**src/rtl/redirect_ctrl_pkg.sv**
```systemverilog
// Shared state encodings and defaults for the fetch-redirect sequencer.
package redirect_ctrl_pkg;

  typedef enum logic [1:0] {
    ST_RUN     = 2'd0,
    ST_HANDLER = 2'd1,
    ST_RETURN  = 2'd2
  } redir_state_e;

  localparam logic [31:0] HANDLER_ADDR_DEFAULT = 32'h0000_0800;
  localparam int          CAUSE_W              = 3;

endpackage

```
**src/rtl/redirect_ctrl_int_prio_enc.sv**
```systemverilog
// Interrupt priority encoder: the lowest-index asserted request wins.
module int_prio_enc
  import redirect_ctrl_pkg::*;
#(
  parameter int LINES = 4
) (
  input  logic [LINES-1:0]   req_i,
  output logic [CAUSE_W-1:0] idx_o,
  output logic               vld_o
);

  // Scan downward so the last hit, i.e. the lowest index, is what remains.
  always_comb begin
    idx_o = '0;
    vld_o = 1'b0;
    for (int i = LINES - 1; i >= 0; i--) begin
      if (req_i[i]) begin
        idx_o = CAUSE_W'(i);
        vld_o = 1'b1;
      end
    end
  end

endmodule

```
**src/rtl/redirect_ctrl.sv**
```systemverilog
// Fetch redirection sequencer: taken branches, interrupt entry and ERET return.
// Define BRANCH_DELAY_SLOT_EN to keep the delay-slot instruction and tag it in EX.
module redirect_ctrl
  import redirect_ctrl_pkg::*;
#(
  parameter logic [31:0] HANDLER_ADDR = HANDLER_ADDR_DEFAULT,
  parameter int          INT_LINES    = 4
) (
  input  logic                 clk,
  input  logic                 rst,
  input  logic                 BranchEx,
  input  logic [31:0]          BranchTargetEx,
  input  logic [31:0]          PCEx,
  input  logic                 ValidEx,
  input  logic                 EretEx,
  input  logic                 StallPipe,
  input  logic [INT_LINES-1:0] IntReq,
  output logic                 RedirectEn,
  output logic [31:0]          RedirectPC,
  output logic                 FlushIf,
  output logic                 FlushId,
  output logic                 FlushEx,
  output logic                 IntAck,
  output logic [CAUSE_W-1:0]   IntCause,
  output logic [31:0]          Epc,
  output logic                 Exl
);

  redir_state_e         st_q, st_d;
  logic [INT_LINES-1:0] pend_q, pend_d, ack_mask;
  logic [31:0]          epc_q, epc_d;
  logic                 exl_q, exl_d;
  logic [CAUSE_W-1:0]   cause_q, cause_d;
  logic                 ds_q, ds_d;
  logic [CAUSE_W-1:0]   prio_idx;
  logic                 prio_vld;
  logic                 br_take, safe_point;

  int_prio_enc #(.LINES(INT_LINES)) u_prio (
    .req_i (pend_q),
    .idx_o (prio_idx),
    .vld_o (prio_vld)
  );

  assign br_take    = BranchEx & ValidEx;
  assign safe_point = ValidEx & ~StallPipe & ~BranchEx & ~EretEx & ~ds_q;

`ifdef BRANCH_DELAY_SLOT_EN
  localparam logic BR_FLUSH_ID = 1'b0;

  // The instruction following a taken branch into EX is the delay slot.
  assign ds_d = br_take & ~StallPipe;

  always_ff @(posedge clk) begin
    if (rst) ds_q <= 1'b0;
    else     ds_q <= ds_d;
  end
`else
  localparam logic BR_FLUSH_ID = 1'b1;

  assign ds_d = 1'b0;
  assign ds_q = ds_d;
`endif

  always_comb begin
    st_d       = st_q;
    epc_d      = epc_q;
    exl_d      = exl_q;
    cause_d    = cause_q;
    ack_mask   = '0;
    RedirectEn = 1'b0;
    RedirectPC = '0;
    FlushIf    = 1'b0;
    FlushId    = 1'b0;
    FlushEx    = 1'b0;
    IntAck     = 1'b0;

    if (!rst) begin
      if (br_take) begin
        RedirectEn = 1'b1;
        RedirectPC = BranchTargetEx;
        FlushIf    = 1'b1;
        FlushId    = BR_FLUSH_ID;
      end else if (st_q == ST_RUN && prio_vld && safe_point && !exl_q) begin
        RedirectEn = 1'b1;
        RedirectPC = HANDLER_ADDR;
        FlushIf    = 1'b1;
        FlushId    = 1'b1;
        FlushEx    = 1'b1;
        IntAck     = 1'b1;
        ack_mask   = INT_LINES'(1) << prio_idx;
        epc_d      = PCEx;
        exl_d      = 1'b1;
        cause_d    = prio_idx;
        st_d       = ST_HANDLER;
      end else if (st_q == ST_HANDLER && EretEx && ValidEx) begin
        RedirectEn = 1'b1;
        RedirectPC = epc_q;
        FlushIf    = 1'b1;
        FlushId    = 1'b1;
        exl_d      = 1'b0;
        st_d       = ST_RETURN;
      end

      // The restarted instruction reaching EX reopens the interrupt window.
      if (st_q == ST_RETURN && ValidEx) st_d = ST_RUN;
    end

    pend_d = (pend_q | IntReq) & ~ack_mask;
  end

  always_ff @(posedge clk) begin
    if (rst) begin
      st_q    <= ST_RUN;
      pend_q  <= '0;
      epc_q   <= '0;
      exl_q   <= 1'b0;
      cause_q <= '0;
    end else begin
      st_q    <= st_d;
      pend_q  <= pend_d;
      epc_q   <= epc_d;
      exl_q   <= exl_d;
      cause_q <= cause_d;
    end
  end

  assign Epc      = epc_q;
  assign Exl      = exl_q;
  assign IntCause = cause_q;

endmodule

```
**config.mk**
```make
export PLATFORM = asap7
export DESIGN_NAME = redirect_ctrl
export DESIGN_NICKNAME = d
export VERILOG_FILES = /design/src/rtl/redirect_ctrl_pkg.sv /design/src/rtl/redirect_ctrl_int_prio_enc.sv /design/src/rtl/redirect_ctrl.sv
export SDC_FILE = /design/constraint.sdc
export NUM_CORES = 1
export LEC_CHECK = 0
export ABC_AREA = 0
export BUFFER_PORTS_ARGS = -buffer_cell BUFx4_ASAP7_75t_R
export CORE_ASPECT_RATIO = 1.5
export CORE_MARGIN = 0.5
export CORE_UTILIZATION = 39
export CORNER = BC
export DETAILED_ROUTE_END_ITERATION = 16
export PLACE_DENSITY = 0.79
export SKIP_CTS_REPAIR_TIMING = 1
export SLEW_MARGIN = 20
export SYNTH_ARGS = -nofsm -noshare
export SYNTH_HDL_FRONTEND = slang
export SYNTH_SLANG_ARGS = --single-unit
export TNS_END_PERCENT = 50
```
**constraint.sdc**
```tcl
# times in ps, capacitances in fF
create_clock -name clk -period 240 [get_ports clk]
set_clock_uncertainty 20 [all_clocks]
set_input_delay 24 -clock clk [delete_from_list [all_inputs] [get_ports clk]]
set_output_delay 24 -clock clk [all_outputs]
set_load 2 [all_outputs]
```
==> results of run 1 <==
## per-layer routing
layer  track usage (%)  wire length, um  vias to the layer above  part of all wire [%]
M7                   0                0                        -                     0
M6                   0                0                        0                     0
M5                5.99               68                        0                   7.7
M4                3.06               68                       95                   7.7
M3                21.8              467                      220                    53
M2                18.1              280                     1639                    32
M1                   -                -                     1325                     -
## synthesized netlist by cell type (2+ instances only)
master     n
OR3x1     32
OR2x2      6
OA21x2    34
OAI21x1    3
AND2x2     3
NOR2x1    32
AO21x1     2
INVx1     44
OR5x1      2
AOI21x1    3
DFFHQNx1  41
BUFx2     27
OR4x1      3
OA211x2   37
NAND2x1   36
AND4x1     2
## path summary, 6_finish.rpt
kind                                           start                    to  slack (ps)  depth (start not counted)
worst max-delay path            st_q[1]$_SDFFE_PP0P_               FlushIf         -13                          6
worst max register to register  st_q[1]$_SDFFE_PP0P_  Epc[13]$_SDFFE_PP0P_          13                          7
worst min-delay path                         PCEx[0]   Epc[0]$_SDFFE_PP0P_         0.3                          3
worst min register to register  st_q[1]$_SDFFE_PP0P_  st_q[1]$_SDFFE_PP0P_          28                          1
## worst max-delay path, stage by stage, from the launching register on
cell and delay [ps]:
DFFHQNx2 51, BUFx6f 16, NAND2x1 6, OR4x2 36
NOR2x2 15, OA21x2 22, BUFx4 20
## registers in the layout (all words and copies together), names as in the netlist
name and count:
IntCause 2, st_q 2, Exl 1, Epc 32, pend_q 4
## where the power goes
group,internal [mW],switching (mW)
logic,0.0937,0.0660
clock network,0.0980,0.0870
registers,0.269,0.00687
## cell families (layout without fill, tap and decap cells)
family	count (synthesis)	after routing	share of synthesized area, %
compound gates	79	79	24.6
buf+inv	73	225	11.7
flops	41	41	34.0
other cells	1	1	0.124
simple gates	117	117	29.5
## metrics by stage
stage                     utilization, %  hold slack, ps  worst slack, ps
final                               62.3           0.290            -13.0
after global routing                62.3           0.325            -19.0
after CTS                           60.0           -15.9            -18.2
after detailed placement            58.9            26.3             30.3
after global placement              58.9            25.4             31.5
after floorplan                        -            13.0             14.9
## layout make-up
type	instances	area, um^2	area share [%]
tie cells	1	0.0437	0.0808
inverters	44	1.92	3.55
multi-input cells	196	19.1	35.3
repair buffers	173	17.7	32.6
clock buffers	8	0.977	1.80
flip-flops and latches	41	12.0	22.1
well taps	84	2.45	4.52
==> impl_metrics.csv, run 1 <==
group,metric,value,unit
floorplan,ios,147,
placed_design,portBuffers,145,
route,wl,885,um
power_and_ir_drop,total_power,621,uW
sta,setup_slack,-13.0,ps
logic_synthesis,yosysTopAreaCell,"DFFHQNx1",
clock_tree,cts_max_path_buffers,2,
logic_synthesis,syn-num-nets,385,
flow_run,timing.max_cap.violations,0,
sta,worstMarginPinSlew,104,ps
placed_design,placed_cell_area,51.2,um^2
layout,fillerInstances,515,
global_routing,globalRouteTotalUtil,10.1,%
global_routing,grt_pass1_wl,1430,um
route,vias,3279,
layout,final_cell_mix,"121 x BUFx4, 44 x INVx1, 40 x DFFHQNx1",
layout,layout.nets,536,
sta,tns,-239,ps
clock_tree,clkSlewWorstSetupHoldPaths,19,ps
power_and_ir_drop,leakage,38.8,nW
logic_synthesis,synth_top_area_share,34.0,%
floorplan,die_w,8.75,um
clock_tree,cts_tree,"built",
sta,maxSlewHeadroom,67.6,%
power_and_ir_drop,power_density,11500,nW/um^2
route,ant_nets,0,
placed_design,dp_hpwl,667,um
logic_synthesis,postSynthCellCount,311,
sta,rsz0062_at_grt,"true",
layout,final_common_cell,"BUFx4",
floorplan,die_area,111,um^2
logic_synthesis,synth.distinct_cells,20,
global_routing,overflow,0,
layout,fin_area,54.2,um^2
route,drt_iter0_drc,56,
run_status,violations,"negative setup slack",
global_routing,grt_pass1_vias,3308,
clock_tree,clk_latency,43,ps
logic_synthesis,async_reset_ff_share,0,%
sta,fmax,3950,MHz
setup_path,path_class,"flop to output pin",
layout,synthToLayoutAreaGrowth,53.9,%
placed_design,globalplace.congestion,0.547,
clock_tree,cts.sinks,41,
sta,hold_viol_final,0,
route,dr.pass1.iters,4,
setup_path,end_kind,"output pin",
setup_path,start_kind,"flop",
setup_path,arrival,209,ps
clock_tree,cts_made_buffers,5,
sta,fin_crit_sh,105,%
setup_path,required,196,ps
setup_path,worstPathMaxFanout,6,
floorplan,start_util,40.5,%
sta,finalCriticalPeriod,253,ps
layout,antenna_cells,0,
floorplan,fp.coreArea,87.0,um^2
logic_synthesis,avgSynthCellArea,0.113,um^2
floorplan,rows,42,
route,viasPerCell,5.99,
global_routing,grt_max_degree,36,
logic_synthesis,syn-cell-area,35.2,um^2
logic_synthesis,synthTopCellsByArea,"DFFHQNx1 34%, OA211x2 12%, OA21x2 9.9%",
logic_synthesis,synth-seq-cells,41,
power_and_ir_drop,peakVddDrop,5140,uV
logic_synthesis,yosysWarnings,1,
clock_tree,cts-root-buf,"BUFx4",
route,post_drt_wl_per_cell,1.62,um
floorplan,die_h,12.6,um
sta,final-setup-viol-count,37,
hold_path,min_path_type,"input pin to flop",
route,drc,0,
logic_synthesis,synth_ff_type,"DFFHQNx1",
sta,slew_viol_final,0,
placed_design,dp_cells,521,
logic_synthesis,synth-seq-area-share,34.0,%
clock_tree,htreeDepth,2,
run_status,status,"complete, but fails checks",
layout,drive_gt1_share,57.0,%
layout,final_cells,547,
No activity file was read; power rests on OpenSTA's default activity.
==> run 2, diff against run 1 <==
- ABC_AREA: 0 -> 1
- CORE_UTILIZATION: 39 -> 35
- PLACE_DENSITY: 0.79 -> 0.72
==> impl_metrics.csv, run 2 <==
group,metric,value,unit
logic_synthesis,synth.distinct_cells,21,
hold_path,min_path_type,"input pin to flop",
route,drc,0,
layout,final_common_cell,"BUFx4",
route,ant_nets,0,
sta,tns,-8.82,ps
route,post_drt_wl_per_cell,1.53,um
setup_path,path_class,"flop to output pin",
power_and_ir_drop,peakVddDrop,4300,uV
sta,finalCriticalPeriod,241,ps
logic_synthesis,synth_ff_type,"DFFHQNx1",
floorplan,rows,47,
setup_path,end_kind,"output pin",
placed_design,dp_hpwl,714,um
layout,final_cell_mix,"116 x BUFx4, 74 x BUFx2, 43 x INVx1",
logic_synthesis,synth_top_area_share,31.2,%
global_routing,grt_pass1_vias,3324,
layout,final_cells,642,
run_status,status,"complete, but fails checks",
route,drt_iter0_drc,53,
placed_design,portBuffers,145,
placed_design,pre_cts_ws,25.2,ps
clock_tree,cts_max_path_buffers,2,
route,drt-m2-wl,295,um
logic_synthesis,avgSynthCellArea,0.118,um^2
sta,worstMarginPinSlew,109,ps
power_and_ir_drop,p_comb_share,34.9,%
route,m4WireLength,70,um
sta,fmax,4140,MHz
power_and_ir_drop,p_int,495,uW
global_routing,globalRouteTotalUtil,8.21,%
logic_synthesis,synth_commonest_cells,"45 x INVx1, 41 x DFFHQNx1, 40 x AOI21x1",
global_routing,grt_max_degree,37,
sta,fin_hold_ws,3.03,ps
layout,layout.nets,622,
clock_tree,cts_made_buffers,5,
sta,rsz0062_at_grt,"true",
logic_synthesis,yosysWarnings,1,
route,vias,3663,
clock_tree,clkSlewWorstSetupHoldPaths,18,ps
run_status,violations,"negative setup slack",
placed_design,dp_cells,546,
logic_synthesis,yosysTopAreaCell,"DFFHQNx1",
layout,antenna_cells,0,
layout,final-seq-area,12.0,um^2
floorplan,fp.coreArea,108,um^2
power_and_ir_drop,power_density,10600,nW/um^2
placed_design,globalplace.congestion,0.560,
power_and_ir_drop,p_sw_share,27.4,%
clock_tree,cts-root-buf,"BUFx4",
setup_path,arrival,197,ps
clock_tree,cts.sinks,41,
setup_path,r2r_cells,6,
setup_path,start_kind,"flop",
setup_path,rrSetupSlack,23,ps
logic_synthesis,synthTopCellsByArea,"DFFHQNx1 31%, AOI21x1 12%, OAI21x1 11%",
layout,synthToLayoutAreaGrowth,66.7,%
route,dr_wl_m3,550,um
floorplan,ios,147,
route,dr.pass1.iters,4,
logic_synthesis,async_reset_ff_share,0,%
power_and_ir_drop,leakage,43.4,nW
sta,maxSlewHeadroom,66.0,%
sta,final-setup-viol-count,7,
layout,largest_reg_flops,32,
sta,setup_slack,-1.45,ps
layout,multi_input_area,21.7,um^2
layout,drive_gt1_share,61.5,%
power_and_ir_drop,p_seq_share,41.0,%
layout,fillerInstances,555,
floorplan,die_w,9.55,um
power_and_ir_drop,total_power,681,uW
logic_synthesis,synth-seq-area-share,31.2,%
route,viasPerCell,5.71,
logic_synthesis,syn-cell-area,38.4,um^2
power_and_ir_drop,p_sw,186,uW
floorplan,start_util,35.7,%
clock_tree,cts_tree,"built",
global_routing,grt_pass1_wl,1410,um
logic_synthesis,yosysMostFrequentCell,"INVx1",
sta,fin_crit_sh,101,%
logic_synthesis,postSynthCellCount,324,
logic_synthesis,synth-seq-cells,41,
power_and_ir_drop,power.share.clock,24.1,%
global_routing,overflow,0,
route,wl,984,um
clock_tree,clk_latency,42,ps
floorplan,die_h,13.8,um
sta,slew_viol_final,0,
floorplan,die_area,132,um^2
setup_path,worstPathMaxFanout,4,
logic_synthesis,syn-num-nets,398,
flow_run,timing.max_cap.violations,0,
sta,hold_viol_final,0,
hold_path,min_path_cells,4,
setup_path,required,196,ps
clock_tree,htreeDepth,2,
## run 2: path summary, 6_finish.rpt
kind	from	endpoint
max	st_q[1]$_SDFFE_PP0P_	RedirectPC[11]
max reg2reg	st_q[1]$_SDFFE_PP0P_	Epc[14]$_SDFFE_PP0P_
min reg2reg	Epc[28]$_SDFFE_PP0P_	Epc[28]$_SDFFE_PP0P_
min	IntReq[0]	pend_q[0]$_SDFF_PP0_
## run 2: cells by family after synthesis
| family | synth area share (%) |
|---|---|
| AO/OA/AOI/OAI | 41.3 |
| other | 0.114 |
| AND/OR/NAND/NOR | 14.5 |
| flip-flops | 31.2 |
| buffers and inverters | 12.9 |
## run 2: power groups by stage
stage,Clock [mW],Combinational (mW),Sequential (mW)
final,0.164,0.237,0.279
after global routing,0.177,0.246,0.279
after CTS,0.168,0.195,0.279
after detailed placement,0,0.194,0.289
after global placement,0,0.193,0.289
after floorplan,0,0.114,0.288
## run 2: metrics by stage
step                instance area [um^2]  util, %
finish                              64.0     59.5
global route                        64.0     59.5
CTS                                 55.1     51.2
detailed placement                  54.3     50.5
global placement                    54.3     50.5
floorplan                           38.4        -
## run 2: critical path, cell delays in order, from the launching register on
cell and delay (ps):
DFFHQNx2 51, BUFx3 19, NAND2x1 9, NOR2x1 13
NAND2x2 14, NOR2x2 12, OAI21x1 11, AOI21x1 8
BUFx4f 15
## run 2: routing by layer
layer	track usage, %	vias to the layer above	share of wire, %
M1	-	1497	-
M2	15.4	1861	30
M3	16.7	204	56
M4	1.94	101	7.1
M5	6.00	0	6.8
M6	0	0	0
M7	0	-	0
## run 2: cell type report
type	count	area share [%]
Clock inverter	1	0.114
Multi-Input combinational cell	208	33.9
Clock buffer	6	1.16
Sequential cell	41	18.7
Tap cell	94	4.29
Tie cell	1	0.0684
Timing Repair Buffer	245	38.5
Inverter	46	3.24
==> run 3, diff against run 2 <==
- PLACE_DENSITY: 0.72 -> 0.74
- SLEW_MARGIN: 20 -> not set
- clock period: 240 -> 210 ps (I/O delays scaled with it)
==> impl_metrics.csv, run 3 (synthesis gave the netlist of run 2 again) <==
group,metric,value,unit
run_status,status,"complete, but fails checks",
run_status,violations,"negative hold slack, negative setup slack",
sta,maxSlewHeadroom,84.1,%
clock_tree,clk_latency,42,ps
power_and_ir_drop,peakVddDrop,4160,uV
setup_path,rrSetupSlack,8,ps
layout,fillerInstances,547,
route,post_drt_wl_per_cell,1.50,um
floorplan,die_w,9.55,um
power_and_ir_drop,total_power,806,uW
route,vias,3767,
layout,layout.nets,647,
floorplan,rows,47,
floorplan,ios,147,
placed_design,dp_hpwl,727,um
floorplan,die_h,13.8,um
setup_path,end_kind,"output pin",
global_routing,overflow,0,
layout,largest_reg_flops,32,
sta,setup_slack,-29.4,ps
setup_path,arrival,198,ps
sta,fmax,4180,MHz
placed_design,pre_cts_ws,2.33,ps
setup_path,start_kind,"flop",
sta,tns,-973,ps
route,drt_iter0_drc,84,
layout,antenna_cells,0,
setup_path,worstPathMaxFanout,7,
setup_path,path_class,"flop to output pin",
layout,fin_area,65.7,um^2
layout,drive_gt1_share,62.5,%
clock_tree,cts_made_buffers,5,
clock_tree,cts_max_path_buffers,2,
clock_tree,cts.sinks,41,
layout,synthToLayoutAreaGrowth,71.2,%
sta,final-setup-viol-count,37,
global_routing,grt_pass1_wl,1400,um
placed_design,placed_cell_area,54.9,um^2
sta,slew_viol_final,0,
route,viasPerCell,5.64,
power_and_ir_drop,leakage,44.2,nW
sta,hold_viol_final,1,
clock_tree,cts_tree,"built",
sta,worstMarginPinSlew,50.8,ps
clock_tree,clkSlewWorstSetupHoldPaths,19,ps
setup_path,cp-startpoint,"st_q[0]$_SDFFE_PP0P_",
hold_path,min-delay-start,"PCEx[25]",
sta,rsz0062_at_grt,"true",
global_routing,grt_pass1_vias,3310,
clock_tree,htreeDepth,2,
placed_design,dp_cells,552,
sta,fin_crit_sh,114,%
global_routing,globalRouteTotalUtil,8.22,%
route,dr.pass1.iters,2,
floorplan,fp.coreArea,108,um^2
global_routing,grt_max_degree,36,
route,wl,1000,um
floorplan,start_util,35.7,%
layout,final_common_cell,"BUFx4",
setup_path,r2r_start,"pend_q[2]$_SDFF_PP0_",
clock_tree,cts-root-buf,"BUFx4",
sta,finalCriticalPeriod,239,ps
route,ant_nets,0,
power_and_ir_drop,power_density,12300,nW/um^2
floorplan,die_area,132,um^2
layout,final_cells,668,
layout,final_cell_mix,"116 x BUFx4, 101 x BUFx2, 43 x INVx1, 43 x BUFx6f, 41 x DFFHQNx1",
route,drc,0,
layout,fin_util,61.0,%
sta,fin_hold_ws,-0.153,ps
setup_path,required,169,ps
placed_design,globalplace.congestion,0.538,
placed_design,portBuffers,145,
hold_path,min_path_type,"input pin to flop",
flow_run,timing.max_cap.violations,0,
## run 3: worst max-delay path, stage by stage (launching register included)
cell      delay, ps
DFFHQNx1         44
INVx1            12
AND2x2           18
AND2x4           21
BUFx6f           17
AO21x1           15
AND2x2           16
BUFx6f           12
## run 3: worst paths after layout
| path | end | depth (start not counted) |
|---|---|---|
| setup / recovery | RedirectPC[1] | 7 |
| hold / removal | Epc[25]$_SDFFE_PP0P_ | 5 |
| setup reg to reg | Epc[15]$_SDFFE_PP0P_ | 8 |
| hold reg to reg | Epc[13]$_SDFFE_PP0P_ | 1 |
## run 3: metal layers
metal | part of all wire [%] | routed length, um | global-route usage [%] | vias up
M1 | - | - | - | 1548
M2 | 30 | 305 | 15.2 | 1910
M3 | 57 | 569 | 17.0 | 214
M4 | 7.7 | 77 | 2.41 | 95
M5 | 5.1 | 51 | 5.38 | 0
M6 | 0 | 0 | 0 | 0
M7 | 0 | 0 | 0 | -
## run 3: final cells by class
cell class | instances | area, um^2 | area share (%)
clock buffer | 8 | 0.977 | 1.49
sequential | 41 | 12.0 | 18.2
tie | 1 | 0.0437 | 0.0666
timing repair buffer | 270 | 26.4 | 40.1
tap | 94 | 2.74 | 4.17
inverter | 46 | 2.06 | 3.13
multi-input combinational | 208 | 21.5 | 32.8
## run 3: power by group
part,internal [mW],total [mW],switching (mW),leakage [nW]
Combinational,0.170,0.279,0.109,36.7
Clock,0.112,0.208,0.0965,0.783
Sequential,0.309,0.318,0.00934,6.71
